File: config.mk
export PLATFORM = asap7
export DESIGN_NAME = pipelined_cla_addsub
export DESIGN_NICKNAME = d
export VERILOG_FILES = /design/src/rtl/pipelined_cla_addsub.sv
export SDC_FILE = /design/constraint.sdc
export NUM_CORES = 1
export LEC_CHECK = 0
export BUFFER_PORTS_ARGS = -buffer_cell BUFx2_ASAP7_75t_R
export CAP_MARGIN = 30
export CORE_MARGIN = 2
export CORE_UTILIZATION = 52
export CORNER = TC
export DETAILED_ROUTE_END_ITERATION = 8
export PLACE_DENSITY = 0.84
export SLEW_MARGIN = 40
export SYNTH_ARGS = -nofsm -noshare
export SYNTH_HDL_FRONTEND = slang
export SYNTH_SLANG_ARGS = --single-unit
export TNS_END_PERCENT = 50
File: constraint.sdc
# times in ps, capacitances in fF
create_clock -name clk -period 310 [get_ports clk]
set_input_delay 62 -clock clk [delete_from_list [all_inputs] [get_ports clk]]
set_output_delay 62 -clock clk [all_outputs]
set_load 0.5 [all_outputs]
File: src/rtl/pipelined_cla_addsub.sv
// Pipelined carry-lookahead adder/subtractor. It resolves one BLOCK-bit CLA group per stage
// and registers the group carry between stages. It has a valid/ready handshake with
// backpressure and registered ALU status flags.
module pipelined_cla_addsub #(
    parameter int unsigned WIDTH = 16,
    parameter int unsigned BLOCK = 4
) (
    input  logic             clk,
    input  logic             reset,
    input  logic             in_valid,
    output logic             in_ready,
    input  logic [WIDTH-1:0] a,
    input  logic [WIDTH-1:0] b,
    input  logic             cin,
    input  logic             sub,
    output logic             out_valid,
    input  logic             out_ready,
    output logic [WIDTH-1:0] r,
    output logic             cout,
    output logic             ovf,
    output logic             zero,
    output logic             neg
);

    // Guarded divisor so a bad BLOCK reports the check below instead of a divide-by-zero.
    localparam int unsigned BlkSafe = (BLOCK < 1) ? 1 : BLOCK;
    localparam int unsigned N       = WIDTH / BlkSafe;

    if ((BLOCK < 1) || ((WIDTH % BlkSafe) != 0)) begin : g_bad_params
        $error("pipelined_cla_addsub: WIDTH must be a non-zero multiple of BLOCK >= 1");
    end

    // One CLA group: returns {carry out, carry into group MSB, sum bits}. Each carry is the
    // flattened generate/propagate sum-of-products, so nothing ripples inside the group.
    function automatic logic [BLOCK+1:0] cla_group(input logic [BLOCK-1:0] ga,
                                                   input logic [BLOCK-1:0] gb,
                                                   input logic             gc);
        logic [BLOCK-1:0] p;
        logic [BLOCK-1:0] g;
        logic [BLOCK:0]   c;
        logic             t;
        p = ga ^ gb;
        g = ga & gb;
        for (int j = 0; j <= int'(BLOCK); j++) begin
            t = gc;
            for (int i = 0; i < j; i++) t = t & p[i];
            c[j] = t;
            for (int i = 0; i < j; i++) begin
                t = g[i];
                for (int m = i + 1; m < j; m++) t = t & p[m];
                c[j] = c[j] | t;
            end
        end
        return {c[BLOCK], c[BLOCK-1], p ^ c[BLOCK-1:0]};
    endfunction

    // Stage registers S1..SN (index 0..N-1).
    logic             valid_q [N];
    logic [WIDTH-1:0] res_q   [N];
    logic [WIDTH-1:0] a_q     [N];
    logic [WIDTH-1:0] b_q     [N];
    logic             c_q     [N];
    logic             cmsb_q;
    logic             zero_q;

    logic             valid_d [N];
    logic [WIDTH-1:0] res_d   [N];
    logic [WIDTH-1:0] a_d     [N];
    logic [WIDTH-1:0] b_d     [N];
    logic             c_d     [N];
    logic [BLOCK+1:0] grp     [N];
    logic             cmsb_d;
    logic             zero_d;
    logic [WIDTH-1:0] b_eff;
    logic             advance;

    assign advance = out_ready | ~valid_q[N-1];
    assign b_eff   = sub ? ~b : b;

    // Next-state of every stage: stage 0 takes preprocessed operands, stage k resolves group k.
    always_comb begin
        grp[0]     = cla_group(a[0 +: BLOCK], b_eff[0 +: BLOCK], sub ^ cin);
        valid_d[0] = in_valid;
        a_d[0]     = a;
        b_d[0]     = b_eff;
        c_d[0]     = grp[0][BLOCK+1];
        res_d[0]   = '0;
        res_d[0][0 +: BLOCK] = grp[0][BLOCK-1:0];
        for (int k = 1; k < int'(N); k++) begin
            grp[k]     = cla_group(a_q[k-1][k*BLOCK +: BLOCK], b_q[k-1][k*BLOCK +: BLOCK],
                                   c_q[k-1]);
            valid_d[k] = valid_q[k-1];
            a_d[k]     = a_q[k-1];
            b_d[k]     = b_q[k-1];
            c_d[k]     = grp[k][BLOCK+1];
            res_d[k]   = res_q[k-1];
            res_d[k][k*BLOCK +: BLOCK] = grp[k][BLOCK-1:0];
        end
        cmsb_d = grp[N-1][BLOCK];
        zero_d = ~|res_d[N-1];
    end

    // Shift the whole pipe on advance, hold everything otherwise; reset clears all state.
    always_ff @(posedge clk) begin
        if (reset) begin
            for (int k = 0; k < int'(N); k++) begin
                valid_q[k] <= 1'b0;
                res_q[k]   <= '0;
                a_q[k]     <= '0;
                b_q[k]     <= '0;
                c_q[k]     <= 1'b0;
            end
            cmsb_q <= 1'b0;
            zero_q <= 1'b0;
        end else if (advance) begin
            for (int k = 0; k < int'(N); k++) begin
                valid_q[k] <= valid_d[k];
                res_q[k]   <= res_d[k];
                a_q[k]     <= a_d[k];
                b_q[k]     <= b_d[k];
                c_q[k]     <= c_d[k];
            end
            cmsb_q <= cmsb_d;
            zero_q <= zero_d;
        end
    end

    assign in_ready  = advance;
    assign out_valid = valid_q[N-1];
    assign r         = res_q[N-1];
    assign cout      = c_q[N-1];
    assign ovf       = cmsb_q ^ c_q[N-1];
    assign zero      = zero_q;
    assign neg       = res_q[N-1][WIDTH-1];

endmodule
==> qor.txt, run 1 <==
status - finished with violations
failing checks - setup timing
crit path kind - reg -> reg
DIE WIDTH - 14.9 microns
Via Count - 3839
fin util - 0.610
Final Max Tran Viols - 0
Synth top area share - 0.464
NumNets Final - 553
M2 wire length - 401 microns
Hold Crit Class - in -> reg
Synth Flop Type - DFFHQNx1
share of cells above drive strength 1 - 0.429
largest net degree at the start of global routing - 81
Pre-antenna DRT Iters - 4
standard-cell rows - 39
largest family of logic cells by synthesized area - compound AO/OA/AOI/OAI gates
final non-filler cell total - 582
placed insts - 564
Area Overhead vs Synth - 12.5%
TritonCTS buffer count - 9
Fin. Hold Viols - 0
initial core utilization - 0.542
H-tree lvl count - 3
startpoint types - register
Arrival @ worst endpoint - 415 ps
endpoints failing setup - 2
CP required - 363 ps
# DRC - 0
largest area contributor in the netlist - DFFHQNx1
compound-cell area share of the yosys netlist - 0.185
Synthesized Nets - 503
simple-gate share of the synthesized area - 0.147
worst setup margin - -51.7 ps
Clock Skews - 5.59 ps
M4 wire length - 95 microns
yosys warns - 1
number of fill cells - 554
post-synth design cell area - 61.6 sq um
adder-cell share of the synthesized area - 0.0530
GP Congestion - 0.545
ANT cells - 0
root buffer cell - BUFx4
I/O Pins - 60
ys async rst share - 0
total gr overflow - 0
Tmin final - 362 ps
first-pass GRT wire length - 1690 microns
Tightest Pin Transition - 161 ps
leakage power - 60.9 nW
synth top area cells - DFFHQNx1 (46%), OA211x2 (18%), NAND2x1 (12%)
cell count after synthesis - 449
Core ar. - 114 sq um
Clock Path Buffers - 2
highest routed layer - M5
Distinct cells, synth - 18
initial DRC count - 125
f_max - 2.76 GHz
antenna violation net count after detailed routing - 0
CTS tree - built
number of max-cap violations - 0
footprint of the multi-input gates - 26.7 sq um
Avg Synthesized Cell Area - 0.137 sq um
Vias/cell - 6.60
register area - 28.6 sq um
xor-xnor portion of the synthesized cell area - 0.0468
Routed WL per cell - 1.77 microns
vias in the first global route - 3629
Power Density - 12000 nW/um^2
Worst-Skew Late Latency - 67 ps
Period Utilization, post-route - 1.17
Reg clk slew, reported paths - 27 ps
#FFs+latches synth - 98
total number of clock tree sinks - 98
drt total wl - 1030 microns
die extent in y - 14.9 microns
crit path max fanout - 2
Worst VDD drop - 4.99 mV
Seq/Total Area, Yosys - 0.464
Worst R2R Setup Slack - -52 ps
Worst setup EP type - register
Worst slew margin - 0.498
Global Route Usage Sum - 0.0562
RSZ-0062 raised after global routing - yes
IO Port Bufs - 59
M3 routed WL - 497 microns
Die ar. - 222 sq um
DP HPWL - 757 microns
layer usage:
| metal | up-vias | GRT usage |
|---|---|---|
| M1 | 1508 | - |
| M2 | 2093 | 0.124 |
| M3 | 199 | 0.108 |
| M4 | 39 | 0.0267 |
| M5 | 0 | 0.0162 |
| M6 | 0 | 0 |
| M7 | - | 0 |
state kept, by name (all words and copies together) (netlist names):
| signal | cells |
|---|---|
| a_q | 24 |
| cmsb_q | 1 |
| valid_q | 4 |
| c_q | 4 |
| b_q | 24 |
| zero | 1 |
| res_q | 40 |
kinds of logic after synthesis:
group	after synthesis
compound gates	98
xor+xnor	18
fa+ha+maj	16
buf+inv	117
flops	98
simple gates	102
placed cells by master (no fill, tap or decap), types with 3 or more instances in the layout:
master and n:
AND4x1 4, BUFx2 60, BUFx3 9, BUFx4 9
BUFx6f 3, DFFHQNx1 98, FAx1 16, INVx1 80
INVx2 3, NAND2x1 87, OA211x2 96, OR2x2 9
XNOR2x2 9, XOR2x2 9
cell type report:
cell class / instances / area share
Tap cell: 78 / 0.0328
Clock buffer: 15 / 0.0332
Timing Repair Buffer: 72 / 0.0826
Inverter: 84 / 0.0540
Clock inverter: 1 / 0.00105
Sequential cell: 98 / 0.412
Multi-Input combinational cell: 234 / 0.384
cells in the mapped netlist, types with 2 or more instances:
library cell   n
DFFHQNx1      98
OA211x2       96
NAND2x1       87
INVx1         83
BUFx2         20
FAx1          16
BUFx3         10
OR2x2          9
XNOR2x2        9
XOR2x2         9
AND4x1         4
BUFx4f         2
what timing repair did:
| item | CTS | global route |
|---|---|---|
| hold buffers | 0 | 0 |
| setup buffers | 2 | 1 |
| hold endpoints to repair | 0 | 0 |
| pin swaps | 2 | 2 |
| gates resized for setup | 2 | 0 |
| endpoints found under the setup margin | 2 | 4 |
worst max-delay path, stage by stage, from the launching register on:
cell and delay, ps:
DFFHQNx1 57, INVx2 13, FAx1 24, INVx1 17
FAx1 23, INVx1 17, FAx1 22, INVx1 20
FAx1 54, AND4x1 35, AND5x1 41, AO32x1 26
metrics by stage:
| stage | TNS (ps) | instance area [sq um] | total power, mW | setup slack (ps) | hold WS, ps |
|---|---|---|---|---|---|
| finish | -71.6 | 69.4 | 0.831 | -51.7 | 4.79 |
| global route | -120 | 69.4 | 0.849 | -67.3 | 2.56 |
| CTS | -87.0 | 69.4 | 0.832 | -51.3 | 4.65 |
| detailed placement | -109 | 66.8 | 0.578 | -54.0 | 56.1 |
| global placement | -79.0 | 66.8 | 0.575 | -46.0 | 56.3 |
| floorplan | -92.9 | 61.9 | 0.552 | -45.8 | 53.1 |
path summary, 6_finish.rpt:
path / startpoint / endpoint / cells past startpoint
setup / recovery: b_q[0][44] / zero / 11
hold / removal: reset / valid_q[3] / 2
setup reg to reg: b_q[0][44] / zero / 11
hold reg to reg: valid_q[2] / valid_q[3] / 1
where the power goes:
| group | switching, mW | internal [mW] |
|---|---|---|
| logic | 0.0579 | 0.0743 |
| registers | 0.0173 | 0.413 |
| clock network | 0.122 | 0.146 |
| total | 0.198 | 0.633 |
No activity file was read; power rests on OpenSTA's default activity.
==> inputs of run 2 (changes only) <==
==> constraint.sdc (replaced) <==
# times in ps, capacitances in fF
create_clock -name clk -period 310 [get_ports clk]
set_input_delay 62 -clock clk [delete_from_list [all_inputs] [get_ports clk]]
set_output_delay 62 -clock clk [all_outputs]
set_load 1 [all_outputs]
==> run 2 against run 1 <==
  * Worst hold slack gained 1.0 ps
  * Critical path type unchanged
  * Die area is the same
  * Critical path depth is the same
  * Wire length shrank 3.7%
  * The run still ends with setup timing unresolved
==> qor.txt, run 2 (synthesized netlist as in run 1, its figures left out) <==
status - finished with violations
failing checks - setup timing
CTS tree - built
Worst setup EP type - register
Setup Buffers After CTS - 0 (-2)
IO Port Bufs - 59 (unchanged)
largest net degree at the start of global routing - 81 (unchanged)
Worst R2R Setup Slack - -51 ps (about the same)
total gr overflow - 0 (unchanged)
Final Max Tran Viols - 0 (unchanged)
Pre-antenna DRT Iters - 3 (-1)
Worst slew margin - 0.501 (+0.00284)
crit path cell chain - INVx2 -> FAx1 -> INVx1 -> FAx1 -> INVx1 -> FAx1 -> INVx1 -> FAx1 -> AND4x1 -> AND5x1 -> AO32x1
WHS Path Cells - 2 (unchanged)
Area after DPL - 66.8 sq um (about the same)
Arrival @ worst endpoint - 413 ps (-2 ps)
slowest CP cell - DFFHQNx1
HP Start - reset
top flop regs - res_q: 40 flops, a_q: 24 flops, b_q: 24 flops
R2R Path End - zero
Die ar. - 222 sq um (unchanged)
fin area - 68.3 sq um (-1.5%)
DIE WIDTH - 14.9 microns (unchanged)
M3 routed WL - 472 microns (-5.0%)
RSZ-0062 raised after global routing - yes
# DRC - 0 (unchanged)
Routed WL per cell - 1.71 microns (-3.2%)
Worst VDD drop - 4.07 mV (-18%)
Clock Path Buffers - 2 (unchanged)
number of flip-flops in the largest register - 40 (unchanged)
crit path max fanout - 2 (unchanged)
Area Overhead vs Synth - 10.8%
pre-CTS worst setup slack - -52.2 ps (+1.81 ps)
Tmin final - 361 ps (-1.09 ps)
die extent in y - 14.9 microns (unchanged)
share of cells above drive strength 1 - 0.425 (-0.00342)
endpoints failing setup - 2 (unchanged)
M4 wire length - 90 microns (-5.3%)
Via Count - 3727 (-2.9%)
total number of clock tree sinks - 98 (unchanged)
Power Density - 11000 nW/um^2 (-8.3%)
Tightest Pin Transition - 160 ps (-0.910 ps)
Largest Register - res_q
I/O Pins - 60 (unchanged)
antenna violation net count after detailed routing - 0 (unchanged)
root buffer cell - BUFx4
Global Route Usage Sum - 0.0550 (-0.00124)
leakage power - 59.2 nW (-2.9%)
TritonCTS buffer count - 9 (unchanged)
Fin. Hold Viols - 0 (unchanged)
drt total wl - 990 microns (-3.7%)
f_max - 2.77 GHz (+0.30%)
initial DRC count - 125 (unchanged)
Clock Skews - 3.71 ps (-1.88 ps)
most frequent CP cell - FAx1
ANT cells - 0 (unchanged)
CP required - 362 ps (about the same)
most frequent cells in the layout - DFFHQNx1 (98), OA211x2 (96), NAND2x1 (87)
leading cell type in the layout, fill and taps excluded - DFFHQNx1
M2 wire length - 395 microns (-1.5%)
GP Congestion - 0.540 (-0.84%)
Vias/cell - 6.44 (-2.4%)
WHS Endpoint - valid_q[3]
NumNets Final - 551 (-0.36%)
RR Startpoint - a_q[0][44]
Core ar. - 114 sq um (unchanged)
slowest stage delay, CP - 58 ps (about the same)
number of max-cap violations - 0 (unchanged)
first-pass GRT wire length - 1650 microns (-2.4%)
Period Utilization, post-route - 1.16 (-0.00351)
crit path kind - reg -> reg
DP HPWL - 737 microns (-2.6%)
H-tree lvl count - 3 (unchanged)
standard-cell rows - 39 (unchanged)
Hold-fix buffers, CTS - 0 (unchanged)
reg2reg path depth - 11 (unchanged)
Reg clk slew, reported paths - 27 ps (about the same)
Worst-Skew Late Latency - 65 ps (-2 ps)
worst setup margin - -50.7 ps (+1.09 ps)
Hold Crit Class - in -> reg
startpoint types - register
initial core utilization - 0.542 (unchanged)
vias in the first global route - 3535 (-2.6%)
[run 2: critical path, delay by kind of cell (launching register included)]
| kind | cells | cell delay [ps] |
|---|---|---|
| AOI/OAI and AO/OA | 1 | 27 |
| adders and majority gates | 4 | 120 |
| buffers and inverters | 4 | 67 |
| DFF | 1 | 58 |
| and+or+nand+nor | 2 | 76 |
[run 2: routing by layer]
layer | track usage | share of wire
M6 | 0 | 0
M4 | 0.0236 | 0.091
M5 | 0.0193 | 0.033
M7 | 0 | 0
M3 | 0.103 | 0.48
M2 | 0.124 | 0.40
[run 2: report_power, final]
group	switching, mW	total (mW)	internal, mW	leakage (nW)
clock network	0.115	0.188	0.0732	1.64
logic	0.0581	0.132	0.0740	35.5
registers	0.0170	0.430	0.413	22.0
total	0.190	0.751	0.560	59.2
[run 2: final cells by class]
| type | count | area (sq um) |
|---|---|---|
| fill | 568 | 45.4 |
| sequential | 98 | 28.6 |
| multi-input combinational | 234 | 26.7 |
| timing repair buffer | 70 | 5.61 |
| inverter | 84 | 3.75 |
| tap | 78 | 2.27 |
| clock buffer | 13 | 1.30 |
| clock inverter | 2 | 0.146 |
[run 2: how the worst max path moves through the flow]
stage / end / start / cells past startpoint
global placement: zero / b_q[0][44] / 11
finish: zero / a_q[0][44] / 11
detailed placement: zero / b_q[0][44] / 11
CTS: zero / a_q[0][44] / 11
floorplan: zero / b_q[0][44] / 11
global route: zero / a_q[0][44] / 11
[run 2: through the flow]
| stage | std cells | hold slack, ps | total power [mW] | setup TNS (ps) | utilization |
|---|---|---|---|---|---|
| after floorplan | 449 | 53.1 | 0.553 | -92.9 | - |
| after global placement | 564 | 56.1 | 0.576 | -78.6 | 0.588 |
| after detailed placement | 564 | 55.3 | 0.578 | -110 | 0.588 |
| after CTS | 579 | 4.27 | 0.754 | -71.0 | 0.601 |
| after global routing | 579 | 2.10 | 0.772 | -106 | 0.601 |
| final | 579 | 5.84 | 0.751 | -69.8 | 0.601 |
[run 2: repair_timing]
| action | 4_1_cts | 5_1_grt |
|---|---|---|
| pin swaps | 2 | 1 |
| gates resized for setup | 2 | 0 |
| hold endpoints to repair | 0 | 0 |
| setup endpoints to repair | 2 | 4 |
